==> src/rtl/window_accumulator.sv <==
`timescale 1ns/1ps
`default_nettype none
// ============================================================================
// Module      : window_accumulator
// Description : Sums WINDOW accepted 8-bit samples into an ACC_W-bit total and
//               presents it on a valid/ready output with a per-window overflow
//               flag. Define SUM_ACC_SAT_EN to clamp the accumulator instead of
//               letting it wrap.
// Revision    : 1.0 - initial release
// ============================================================================
module window_accumulator #(
    parameter int WINDOW = 8,
    parameter int ACC_W  = 10
) (
    input  logic             clk,
    input  logic             rst,
    input  logic             clear,
    input  logic             in_valid,
    input  logic [7:0]       in_data,
    output logic             in_ready,
    output logic             out_valid,
    output logic [ACC_W-1:0] out_data,
    output logic             ovf,
    input  logic             out_ready
);

    localparam logic [1:0] c_st_idle  = 2'd0;
    localparam logic [1:0] c_st_accum = 2'd1;
    localparam logic [1:0] c_st_hold  = 2'd2;
    localparam logic [7:0] c_window   = 8'(WINDOW);

    logic [1:0]       r_state;
    logic [1:0]       w_state_next;
    logic [ACC_W-1:0] r_acc;
    logic [ACC_W-1:0] w_acc_next;
    logic [7:0]       r_count;
    logic [7:0]       w_count_next;
    logic [7:0]       w_count_inc;
    logic             r_ovf_int;
    logic             w_ovf_int_next;
    logic [ACC_W-1:0] r_out_data;
    logic             r_ovf;
    logic             w_beat;
    logic             w_take;
    logic             w_last;
    logic [ACC_W:0]   w_sum;
    logic [ACC_W-1:0] w_acc_sum;

    assign in_ready    = (r_state != c_st_hold);
    assign out_valid   = (r_state == c_st_hold);
    assign out_data    = r_out_data;
    assign ovf         = r_ovf;

    assign w_beat      = in_valid && in_ready;
    assign w_take      = out_valid && out_ready;
    assign w_count_inc = r_count + 8'd1;
    assign w_last      = w_beat && !clear && (w_count_inc == c_window);

    // One extra bit so the carry out of the accumulator is visible as overflow
    assign w_sum = {1'b0, r_acc} + {{(ACC_W-7){1'b0}}, in_data};

`ifdef SUM_ACC_SAT_EN
    localparam logic [ACC_W-1:0] c_acc_max = '1;
    // Once clamped, stay clamped until the window ends
    assign w_acc_sum = (w_sum[ACC_W] || r_ovf_int) ? c_acc_max : w_sum[ACC_W-1:0];
`else
    assign w_acc_sum = w_sum[ACC_W-1:0];
`endif

    always_comb begin
        w_state_next   = r_state;
        w_acc_next     = r_acc;
        w_count_next   = r_count;
        w_ovf_int_next = r_ovf_int;
        if (clear) begin
            w_state_next   = c_st_idle;
            w_acc_next     = '0;
            w_count_next   = '0;
            w_ovf_int_next = 1'b0;
        end else begin
            case (r_state)
                c_st_idle, c_st_accum: begin
                    if (w_beat) begin
                        w_acc_next     = w_acc_sum;
                        w_count_next   = w_count_inc;
                        w_ovf_int_next = r_ovf_int | w_sum[ACC_W];
                        w_state_next   = (w_count_inc == c_window) ? c_st_hold : c_st_accum;
                    end
                end
                c_st_hold: begin
                    if (w_take) begin
                        w_state_next   = c_st_idle;
                        w_acc_next     = '0;
                        w_count_next   = '0;
                        w_ovf_int_next = 1'b0;
                    end
                end
                default: w_state_next = c_st_idle;
            endcase
        end
    end

    always_ff @(posedge clk or posedge rst) begin
        if (rst) begin
            r_state    <= c_st_idle;
            r_acc      <= '0;
            r_count    <= '0;
            r_ovf_int  <= 1'b0;
            r_out_data <= '0;
            r_ovf      <= 1'b0;
        end else begin
            r_state   <= w_state_next;
            r_acc     <= w_acc_next;
            r_count   <= w_count_next;
            r_ovf_int <= w_ovf_int_next;
            // out_data survives a clear; only the flag is withdrawn
            if (clear) begin
                r_ovf <= 1'b0;
            end else if (w_last) begin
                r_out_data <= w_acc_sum;
                r_ovf      <= w_ovf_int_next;
            end
        end
    end

endmodule
`default_nettype wire

==> config.mk <==
export PLATFORM = ihp-sg13g2
export DESIGN_NAME = window_accumulator
export DESIGN_NICKNAME = d
export VERILOG_FILES = /design/src/rtl/window_accumulator.sv
export SDC_FILE = /design/constraint.sdc
export NUM_CORES = 1
export LEC_CHECK = 0
export ABC_AREA = 1
export BUFFER_PORTS_ARGS = -buffer_cell sg13g2_buf_2
export CAP_MARGIN = 20
export CELL_PAD_IN_SITES_DETAIL_PLACEMENT = 0
export CELL_PAD_IN_SITES_GLOBAL_PLACEMENT = 1
export CORE_UTILIZATION = 46
export CTS_BUF_LIST = sg13g2_buf_4 sg13g2_buf_8
export DETAILED_ROUTE_END_ITERATION = 8
export HOLD_SLACK_MARGIN = 0.03
export PLACE_DENSITY = 0.95
export REMOVE_ABC_BUFFERS = 1
export SLEW_MARGIN = 20
export SYNTH_ARGS = -nofsm -noshare
export SYNTH_HDL_FRONTEND = slang
export SYNTH_SLANG_ARGS = --single-unit
==> constraint.sdc <==
create_clock -name clk -period 1.75 [get_ports clk]
set_clock_uncertainty 0.15 [all_clocks]
set_input_delay 0.175 -clock clk [delete_from_list [all_inputs] [get_ports clk]]
set_output_delay 0.175 -clock clk [all_outputs]
set_load 0.03 [all_outputs]
### Word-level counts from Yosys, hierarchy flattened

Index checks and enable logic that the tools add are counted.
W data, S select, Z words.

| word-level totals | value |
|---|---|
| output and inout bits | 13 |
| bits in registers | 32 |
| input bits | 13 |
| word-level logic and storage cells | 47 |

| cells by class | value |
|---|---|
| reductions and logical operators | 12 |
| $add $sub $neg | 2 |
| bitwise logic cells | 2 |
| equal/unequal tests | 6 |
| mux-type cells | 19 |

Operators by type and width:

| cell | number |
|---|---|
| $mux W10 | 3 |
| $mux W8 | 3 |
| $pmux W10 S2 | 1 |
| $pmux W8 S2 | 1 |
| $add A10 B8 Y11 | 1 |
| $add A8 B1 Y8 const B | 1 |
| $eq A8 B4 Y1 const B | 1 |
| $mux W2 | 4 |
| $mux W1 | 5 |
| $logic_and A1 B1 Y1 | 4 |
| $pmux W2 S2 | 1 |
| $reduce_and A2 Y1 | 2 |
| $ne A3 B2 Y1 const B | 1 |
| $ne A3 B3 Y1 const B | 1 |
| $reduce_and A3 Y1 | 1 |
| $reduce_bool A3 Y1 | 1 |
| $eq A2 B1 Y1 const B | 1 |
| $eq A2 B2 Y1 const B | 1 |
| $logic_not A2 Y1 | 1 |
| $ne A2 B2 Y1 const B | 1 |
| $pmux W1 S2 | 1 |
| $reduce_bool A2 Y1 | 1 |
| $reduce_or A2 Y1 | 1 |
| $logic_not A1 Y1 | 1 |
| 2 further kinds | 2 |

### Longest topological paths before layout

Gate-level depths: netlist (run 1).

| depth | value |
|---|---|
| depth in word-level cells | 7 |
| mapped depth | 14 |
| depth with buffers taken out | 14 |

### Least setup slack after synthesis (run 1)

OpenSTA, ideal clock, no wires.

| timing path | value |
|---|---|
| path kind | reg-to-reg |
| start point | register r_count[0] |
| end point | register r_out_data[0], in the netlist out_data[0] |
| arrival | 1309 ps |
| path slack | 168 ps |
| stages on the path, launching flop included | 13 |
| buffers on the path | 1 |
| clock period less this slack | 1582 ps |
| setup time | 122 ps |
| required time | 1478 ps |
| cell sequence | dfrbpq_1 inv_4 nor3_2 inv_2 nor2_2 nand2_2 inv_2 nand3_1 xor2_1 nand2_2 nor3_2 buf_8 mux2_1 |

| on the way | value |
|---|---|
| longest elaborated chain between the ends | 4 |

RTL lines:

| item | line | RTL |
|---|---|---|
| from (decl) | 36 | `logic [7:0] r_count;` |
| from (signal assigned) | 114 | `r_count <= w_count_next;` |
| $add A8 B1 Y8 | 56 | `assign w_count_inc = r_count + 8'd1;` |
| $eq A8 B4 Y1 | 57 | `assign w_last = w_beat && !clear && (w_count_inc == c_window);` |
| $logic_and A1 B1 Y1 | 57 |  |
| $reduce_and A2 Y1 (no line) | n/a |  |
| to (signal assigned) | 120 | `r_out_data <= w_acc_sum;` |
| to (decl) | 41 | `logic [ACC_W-1:0] r_out_data;` |

Every way passes these cells.
A chain may end at the register's enable or synchronous reset.

### Worst setup path in the final report (run 1)

| timing path | value |
|---|---|
| start point | register r_count[1] |
| end point | register r_out_data[2], in the netlist out_data[2] |

The elaborated chain is that of the path after synthesis.

==> summary.md, run 1 <==
| Metric | Value |
|---|---|
| Status | complete, no violations |
| Final Setup Violations | 0 |
| GP Congestion | between 0.4 and 0.5 |
| Wl on Metal2 | between 2000 and 3000 um |
| Routed Antenna Nets | 0 |
| Worst-path clk slew | approximately 0.040 ns |
| Max-capacitance violation count | 0 |
| WHS | between 0.06 and 0.07 ns |
| Crit end category | register |
| CP Depth | 12 |
| #FFs+latches synth | 32 |
| Critical path's largest stage delay | around 0.21 ns |
| CTS buffer count | 9 |
| Dpl cells | between 200 and 250 |
| I/O Buffers | 25 |
| IO Pins | 26 |
| Initial Util | 47.7% |
| Synth Instances | 202 |
| Post-synth top cells | nand2_1 (33), dfrbpq_1 (32), inv_1 (31) |
| DPL Wire Length | ~4000 um |
| Main flop type after synthesis | dfrbpq_1 |
| Core box area | about 6500 sq um |
| Nets | 262 |
| WP buf/inv | 4 |
| Initial antenna violation count | 0 |
| Static Leak | 200 nW |
| Area growth, synth to finish | 14.7% |
| Die height | approximately 120 um |
| Area share of the largest cell type after synthesis | around 51% |
| RSZ-0062 raised after global routing | no |
| Drt drc | 0 |
| Tightest Pin Transition | 0.227 ns |
| Clock sink total | 32 |
| H-tree Lvls | 3 |
| Syn avg cell area | 15.3 sq um |
| Post-route clock period utilization | 94.3% |
| Switching share of power | between 20% and 30% |
| Crit path DAT | around 1.6 ns |
| Max clock buf depth | 2 |
| Synth unique cells | 26 |
| HP Class | input pin to register |
| FF-to-FF path depth | 12 |
| Vias in the first global route | about 1.4k |
| Clock power share | between 15 and 20% |
| R2R Setup Slk | approximately 0.10 ns |
| Final non-filler cell total | ~250 |
| Largest cells by area after synthesis | dfrbpq_1 (51%), nand2_1 (7.8%), o21ai_1 (6.8%) |
| FF-to-FF Start | r_count[1]$_DFFE_PP0P_ |
| Setup TNS | 0 ns |
| Metal3 wire len | between 2000 and 2500 um |
| Die area | 13700 sq um |
| Top-count cell post-synth | nand2_1 |
| Hold Startpoint | in_valid |
| Kind of cell adding the most delay to the critical path | simple AND/OR/NAND/NOR gates |
| Slowest cell on crit path | dfrbpq_1 |
| First-pass DRT Iterations | 4 |
| Overall routing resource usage | under 10% |
| Drt initial violations | 60 |
| Routed wire length | between 5000 and 6000 um |
| Pins over their fanout limit | 0 |
| Power share of the sequential group | around 59% |
| Die width | roughly 120 um |
| Combinational share of power | 25.2% |
| Worst setup SP type | register |
| Psw | approximately 600 uW |
| CTS tree | done |
| Int Pwr | between 1.5 and 2 mW |
| Diodes inserted | 0 |
| Max frequency | 0.606 GHz |
| Number of vias per cell | 5.61 |
| Slew HR | 90.9% |
| Final Critical Period | 1.65 ns |
| Worst EP required | between 1.5 and 2 ns |
| Tap cells | 0 |
| Sequential area share after synthesis | between 50% and 60% |
| Fraction of layout cells with a size suffix above 1 | a little over a fifth |
| Synthesized area | slightly above 3000 sq um |
| End of the worst hold path | r_state[0]$_DFFE_PP0P_ |
| Largest net degree at the start of global routing | 9 |
| DR WL/cell | 20.6 um |
| Worst reg2reg endpoint | out_data[2]$_DFFE_PP0P_ |
| Vias | 1386 |
| Hold depth | 4 |
| Metal4 wire length | between 70 and 80 um |
| Remaining global-route overflow | 0 |
| Final hold vios | 0 |
| Root Buffer | buf_4 |
| Crit-path cells | inv_4, nor3_2, inv_2, nor2_2, nand2_2, inv_2, nand3_1, xor2_1, nand2_2, nor3_2, buf_4, mux2_2 |
| First-pass GRT wire length | ~8400 um |
| Clock Latency Late Sink | ~0.23 ns |
| Synth area leader | dfrbpq_1 |
| Crit Path Class | register to register |
| FP Rows | 21 |
| Fin util | about 55% |
| Synth warn | 1 |
| VDD IR max | about 4300 uV |
| Worst-path fanout max | 7 |
| Max-slew violation count | 0 |
| Power per cell area | 641 nW/um^2 |
-- layer usage --
metal   vias to the layer above  part of all wire, %  global-route usage (%)
Metal1                      756                    -                       -
Metal3                       20                   43                    8.96
Metal5                        -                    0                       0
Metal2                      610                   55                    14.1
Metal4                        0                  1.5                       0
-- power groups by stage --
stage | registers (mW) | clock network [mW] | logic (mW)
global placement | 1.35 | 0 | 0.559
finish | 1.34 | 0.356 | 0.574
floorplan | 1.43 | 0 | 0.315
global route | 1.36 | 0.394 | 0.643
detailed placement | 1.36 | 0 | 0.569
CTS | 1.34 | 0.364 | 0.577
-- state kept, by name, summed over array words and instances (netlist names) --
register	cells
r_acc	10
r_ovf_int	1
r_state	2
ovf	1
r_count	8
out_data	10
-- cells in the final DEF, fill, tap and decap left out, drive strengths merged --
master / instances
o21ai: 23
nand2: 38
and2: 1
dfrbpq: 32
nand4: 2
nor3: 3
dlygate4sd3: 1
nand2b: 4
a21oi: 13
nor2: 14
nor2b: 2
buf: 48
a22oi: 1
xnor2: 3
mux2: 6
inv: 36
a21o: 1
xor2: 9
nand3: 9
nor4: 1
-- layout make-up --
cell class                 instances  area (sq um)
multi-input combinational        130          1260
fill                             369          2930
inverter                          36           212
timing repair buffer              40           376
sequential                        32          1570
clock buffer                       9           131
-- cell families after synthesis --
| family | Yosys count | synth area share, % |
|---|---|---|
| compound gates | 38 | 11.3 |
| xor+xnor | 12 | 5.64 |
| buf+inv | 40 | 8.51 |
| flops | 32 | 50.7 |
| mux | 6 | 3.76 |
| simple gates | 74 | 20.0 |
-- through the flow --
step / total power, mW / setup slack [ns] / instance area [sq um]
after floorplan: 1.74 / 0.0295 / 3040
after global placement: 1.91 / 0.177 / 3360
after detailed placement: 1.93 / 0.0933 / 3360
after CTS: 2.29 / 0.0858 / 3510
after global routing: 2.40 / 0.00260 / 3550
final: 2.27 / 0.0996 / 3550
-- what timing repair did --
| item | 4_1_cts | 5_1_grt |
|---|---|---|
| resized for setup | 0 | 4 |
| endpoints found under the setup margin | 0 | 9 |
| hold buffers | 1 | 0 |
| setup buffers | 0 | 2 |
| hold endpoints to repair | 1 | 0 |
-- worst reg2reg max path, stage by stage, from the launching register on --
cell,delay (ns)
dfrbpq_1,0.21
inv_4,0.04
nor3_2,0.11
inv_2,0.05
nor2_2,0.06
nand2_2,0.06
inv_2,0.04
nand3_1,0.10
xor2_1,0.14
nand2_2,0.08
nor3_2,0.15
buf_4,0.16
mux2_2,0.18
-- worst max-delay path by stage --
stage	from	endpoint	slack, ns
finish	r_count[1]$_DFFE_PP0P_	out_data[2]$_DFFE_PP0P_	0.1
global route	r_count[1]$_DFFE_PP0P_	ovf$_DFFE_PP0P_	0.003
CTS	r_count[0]$_DFFE_PP0P_	out_data[2]$_DFFE_PP0P_	0.09
detailed placement	r_count[0]$_DFFE_PP0P_	out_data[2]$_DFFE_PP0P_	0.09
global placement	r_count[0]$_DFFE_PP0P_	out_data[2]$_DFFE_PP0P_	0.18
floorplan	r_state[1]$_DFFE_PP0P_	r_acc[6]$_DFFE_PP0P_	0.03
Note: power is estimated with default switching activity, not from simulation.
==> inputs of run 2 (changes only) <==
BUFFER_PORTS_ARGS = -buffer_cell sg13g2_buf_4   (was -buffer_cell sg13g2_buf_2)
==> run 2 against run 1 <==
  * Wire length is 5.1% lower
  * Combinational power increased by 6.4%
  * Core utilization is 1.4 points higher
  * Sequential cell count did not move
  * Largest cell class unchanged
==> summary.md, run 2 (synthesis results as in run 1) <==
| Metric | Value |
|---|---|
| Fraction of layout cells with a size suffix above 1 | 23.0% (+1.2 points) |
| Pins over their fanout limit | 0 (unchanged) |
| Die height | 117 um (unchanged) |
| Core box area | 6480 sq um (unchanged) |
| Crit end category | register |
| Post-route clock period utilization | 91.8% (-2.5 points) |
| Worst setup SP type | register |
| Routed wire length | 4830 um (-5.1%) |
| Die width | 117 um (unchanged) |
| Setup TNS | 0 ns (unchanged) |
| Worst-path clk slew | 0.04 ns (about the same) |
| Overall routing resource usage | 5.30% (-0.30 points) |
| Vias in the first global route | 1417 (+1.9%) |
| Max-capacitance violation count | 0 (unchanged) |
| Number of vias per cell | 5.54 (-1.3%) |
| RSZ-0062 raised after global routing | yes |
| Wl on Metal2 | 2590 um (-7.6%) |
| H-tree Lvls | 3 (unchanged) |
| Max frequency | 0.622 GHz (+2.7%) |
| I/O Buffers | 25 (unchanged) |
| VDD IR max | 6660 uV (+54%) |
| Hold depth | 4 (unchanged) |
| Crit-path cells | inv_4, nor3_2, inv_2, nor2_2, nand2_2, inv_2, nand3_1, xor2_1, nand2_2, nor3_2, buf_2, inv_1, nand2_1, nand3_1, nand2_1 |
| Root Buffer | buf_4 |
| Slowest cell on crit path | dfrbpq_1 |
| Remaining global-route overflow | 0 (unchanged) |
| Tightest Pin Transition | 0.243 ns (+0.0156 ns) |
| Worst EP required | 1.71 ns (about the same) |
| Busiest grt layer | Metal2 |
| Metal3 wire len | 2190 um (-0.45%) |
| CTS buffer count | 9 (unchanged) |
| Final Critical Period | 1.61 ns (-0.0431 ns) |
| First-pass DRT Iterations | 4 (unchanged) |
| Clock Latency Late Sink | 0.22 ns (about the same) |
| Worst-path fanout max | 8 (+1) |
| Metal2 global-route usage | 12.1% (-2.0 points) |
| Power per cell area | 635 nW/um^2 (-0.88%) |
| Dpl ws | 0.0911 ns (-0.00221 ns) |
| Area growth, synth to finish | 17.7% |
| FF-to-FF path depth | 15 (+3) |
| Slew HR | 90.3% (-0.62 points) |
| Largest net degree at the start of global routing | 9 (unchanged) |
| Status | complete, no violations |
| Setup ws final | 0.143 ns (+0.0431 ns) |
| DR WL/cell | 19.9 um (-3.5%) |
| CP Depth | 15 (+3) |
| Metal4 Use GR | 0% (unchanged) |
| First-pass GRT wire length | 7900 um (-5.8%) |
| Final Setup Violations | 0 (unchanged) |
| Crit path DAT | 1.56 ns (-0.05 ns) |
| Critical path's largest stage delay | 0.21 ns (about the same) |
| DPL Wire Length | 3780 um (-4.7%) |
| Crit Path Class | register to register |
| GP Congestion | 0.471 (about the same) |
| Dpl cells | 233 (-0.85%) |
| Most frequent cells in the layout | buf_4 (35), nand2_1 (33), dfrbpq_1 (32) |
| Initial antenna violation count | 0 (unchanged) |
| Max clock buf depth | 2 (unchanged) |
| Commonest non-fill, non-tap cell in the layout | buf_4 |
| HP Class | input pin to register |
| Max-slew violation count | 0 (unchanged) |
| Drt drc | 0 (unchanged) |
| IO Pins | 26 (unchanged) |
| WP buf/inv | 5 (+1) |
| Clock sink total | 32 (unchanged) |
| Metal4 wire length | 45 um (-42%) |
| Die area | 13700 sq um (unchanged) |
| Final hold vios | 0 (unchanged) |
| Nets | 258 (-1.5%) |
| CTS tree | done |
| Diodes inserted | 0 (unchanged) |
| FP Rows | 21 (unchanged) |
| Routed Antenna Nets | 0 (unchanged) |
| Final non-filler cell total | 243 (-1.6%) |
| Tap cells | 0 (unchanged) |
| Vias | 1346 (-2.9%) |
| Kind of cell adding the most delay to the critical path | simple AND/OR/NAND/NOR gates |
| Drt initial violations | 44 (-27%) |
| Initial Util | 47.7% (unchanged) |
| Static Leak | 192 nW (-3.7%) |
| Metal3 global-route usage | 9.40% (+0.44 points) |
## run 2: changes by cell type in the layout (fill, tap and decap cells not counted), sizes merged
cell / delta
buf: -4
## run 2: through the flow
stage | cell area (sq um) | util, % | power (mW) | hold slack, ns
4_1_cts | 3630 | 56.1 | 2.33 | 0.0492
3_5_place_dp | 3490 | 53.8 | 1.97 | 0.139
6_report | 3640 | 56.1 | 2.31 | 0.0597
2_1_floorplan | 3040 | - | 1.74 | 0.122
3_3_place_gp | 3490 | 53.8 | 1.96 | 0.137
5_1_grt | 3640 | 56.1 | 2.44 | 0.0430
## run 2: path summary, 6_finish.rpt
path                       slack, ns                      end              startpoint
min in group asynchronous       0.07   r_count[7]$_DFFE_PP0P_                     rst
max in group asynchronous       0.97  out_data[9]$_DFFE_PP0P_                     rst
setup reg to reg                0.14          ovf$_DFFE_PP0P_  r_count[0]$_DFFE_PP0P_
setup / recovery                0.14          ovf$_DFFE_PP0P_  r_count[0]$_DFFE_PP0P_
hold / removal                  0.06     r_acc[0]$_DFFE_PP0P_              in_data[0]
hold reg to reg                 0.15   r_count[2]$_DFFE_PP0P_  r_count[2]$_DFFE_PP0P_
## run 2: routing by layer
metal   part of all wire, %  vias to the layer above
Metal5                    0                        -
Metal4                 0.93                        0
Metal3                   45                       14
Metal2                   54                      581
Metal1                    -                      751
## run 2: worst reg2reg max path, delay by kind of cell, from the launching register on
kind | cells | stage delay [ns]
xor gates and xnor gates | 1 | 0.14
buffers and inverters | 5 | 0.34
DFF | 1 | 0.21
and+or+nand+nor | 9 | 0.68
## run 2: layout make-up
type	count	area (sq um)
Fill cell	388	2840
Sequential cell	32	1570
Multi-Input combinational cell	130	1260
Timing Repair Buffer	36	466
Inverter	36	212
Clock buffer	9	131
## run 2: power breakdown
part | total (mW) | internal [mW] | switching [mW]
registers | 1.34 | 1.26 | 0.0857
clock network | 0.356 | 0.188 | 0.168
logic | 0.611 | 0.273 | 0.337
## run 2: repair_timing
action                     CTS  global route
setup buffers                0             0
setup endpoints to repair    0            10
resized for setup            0             2
hold buffers                 1             0
hold endpoints to repair     1             0
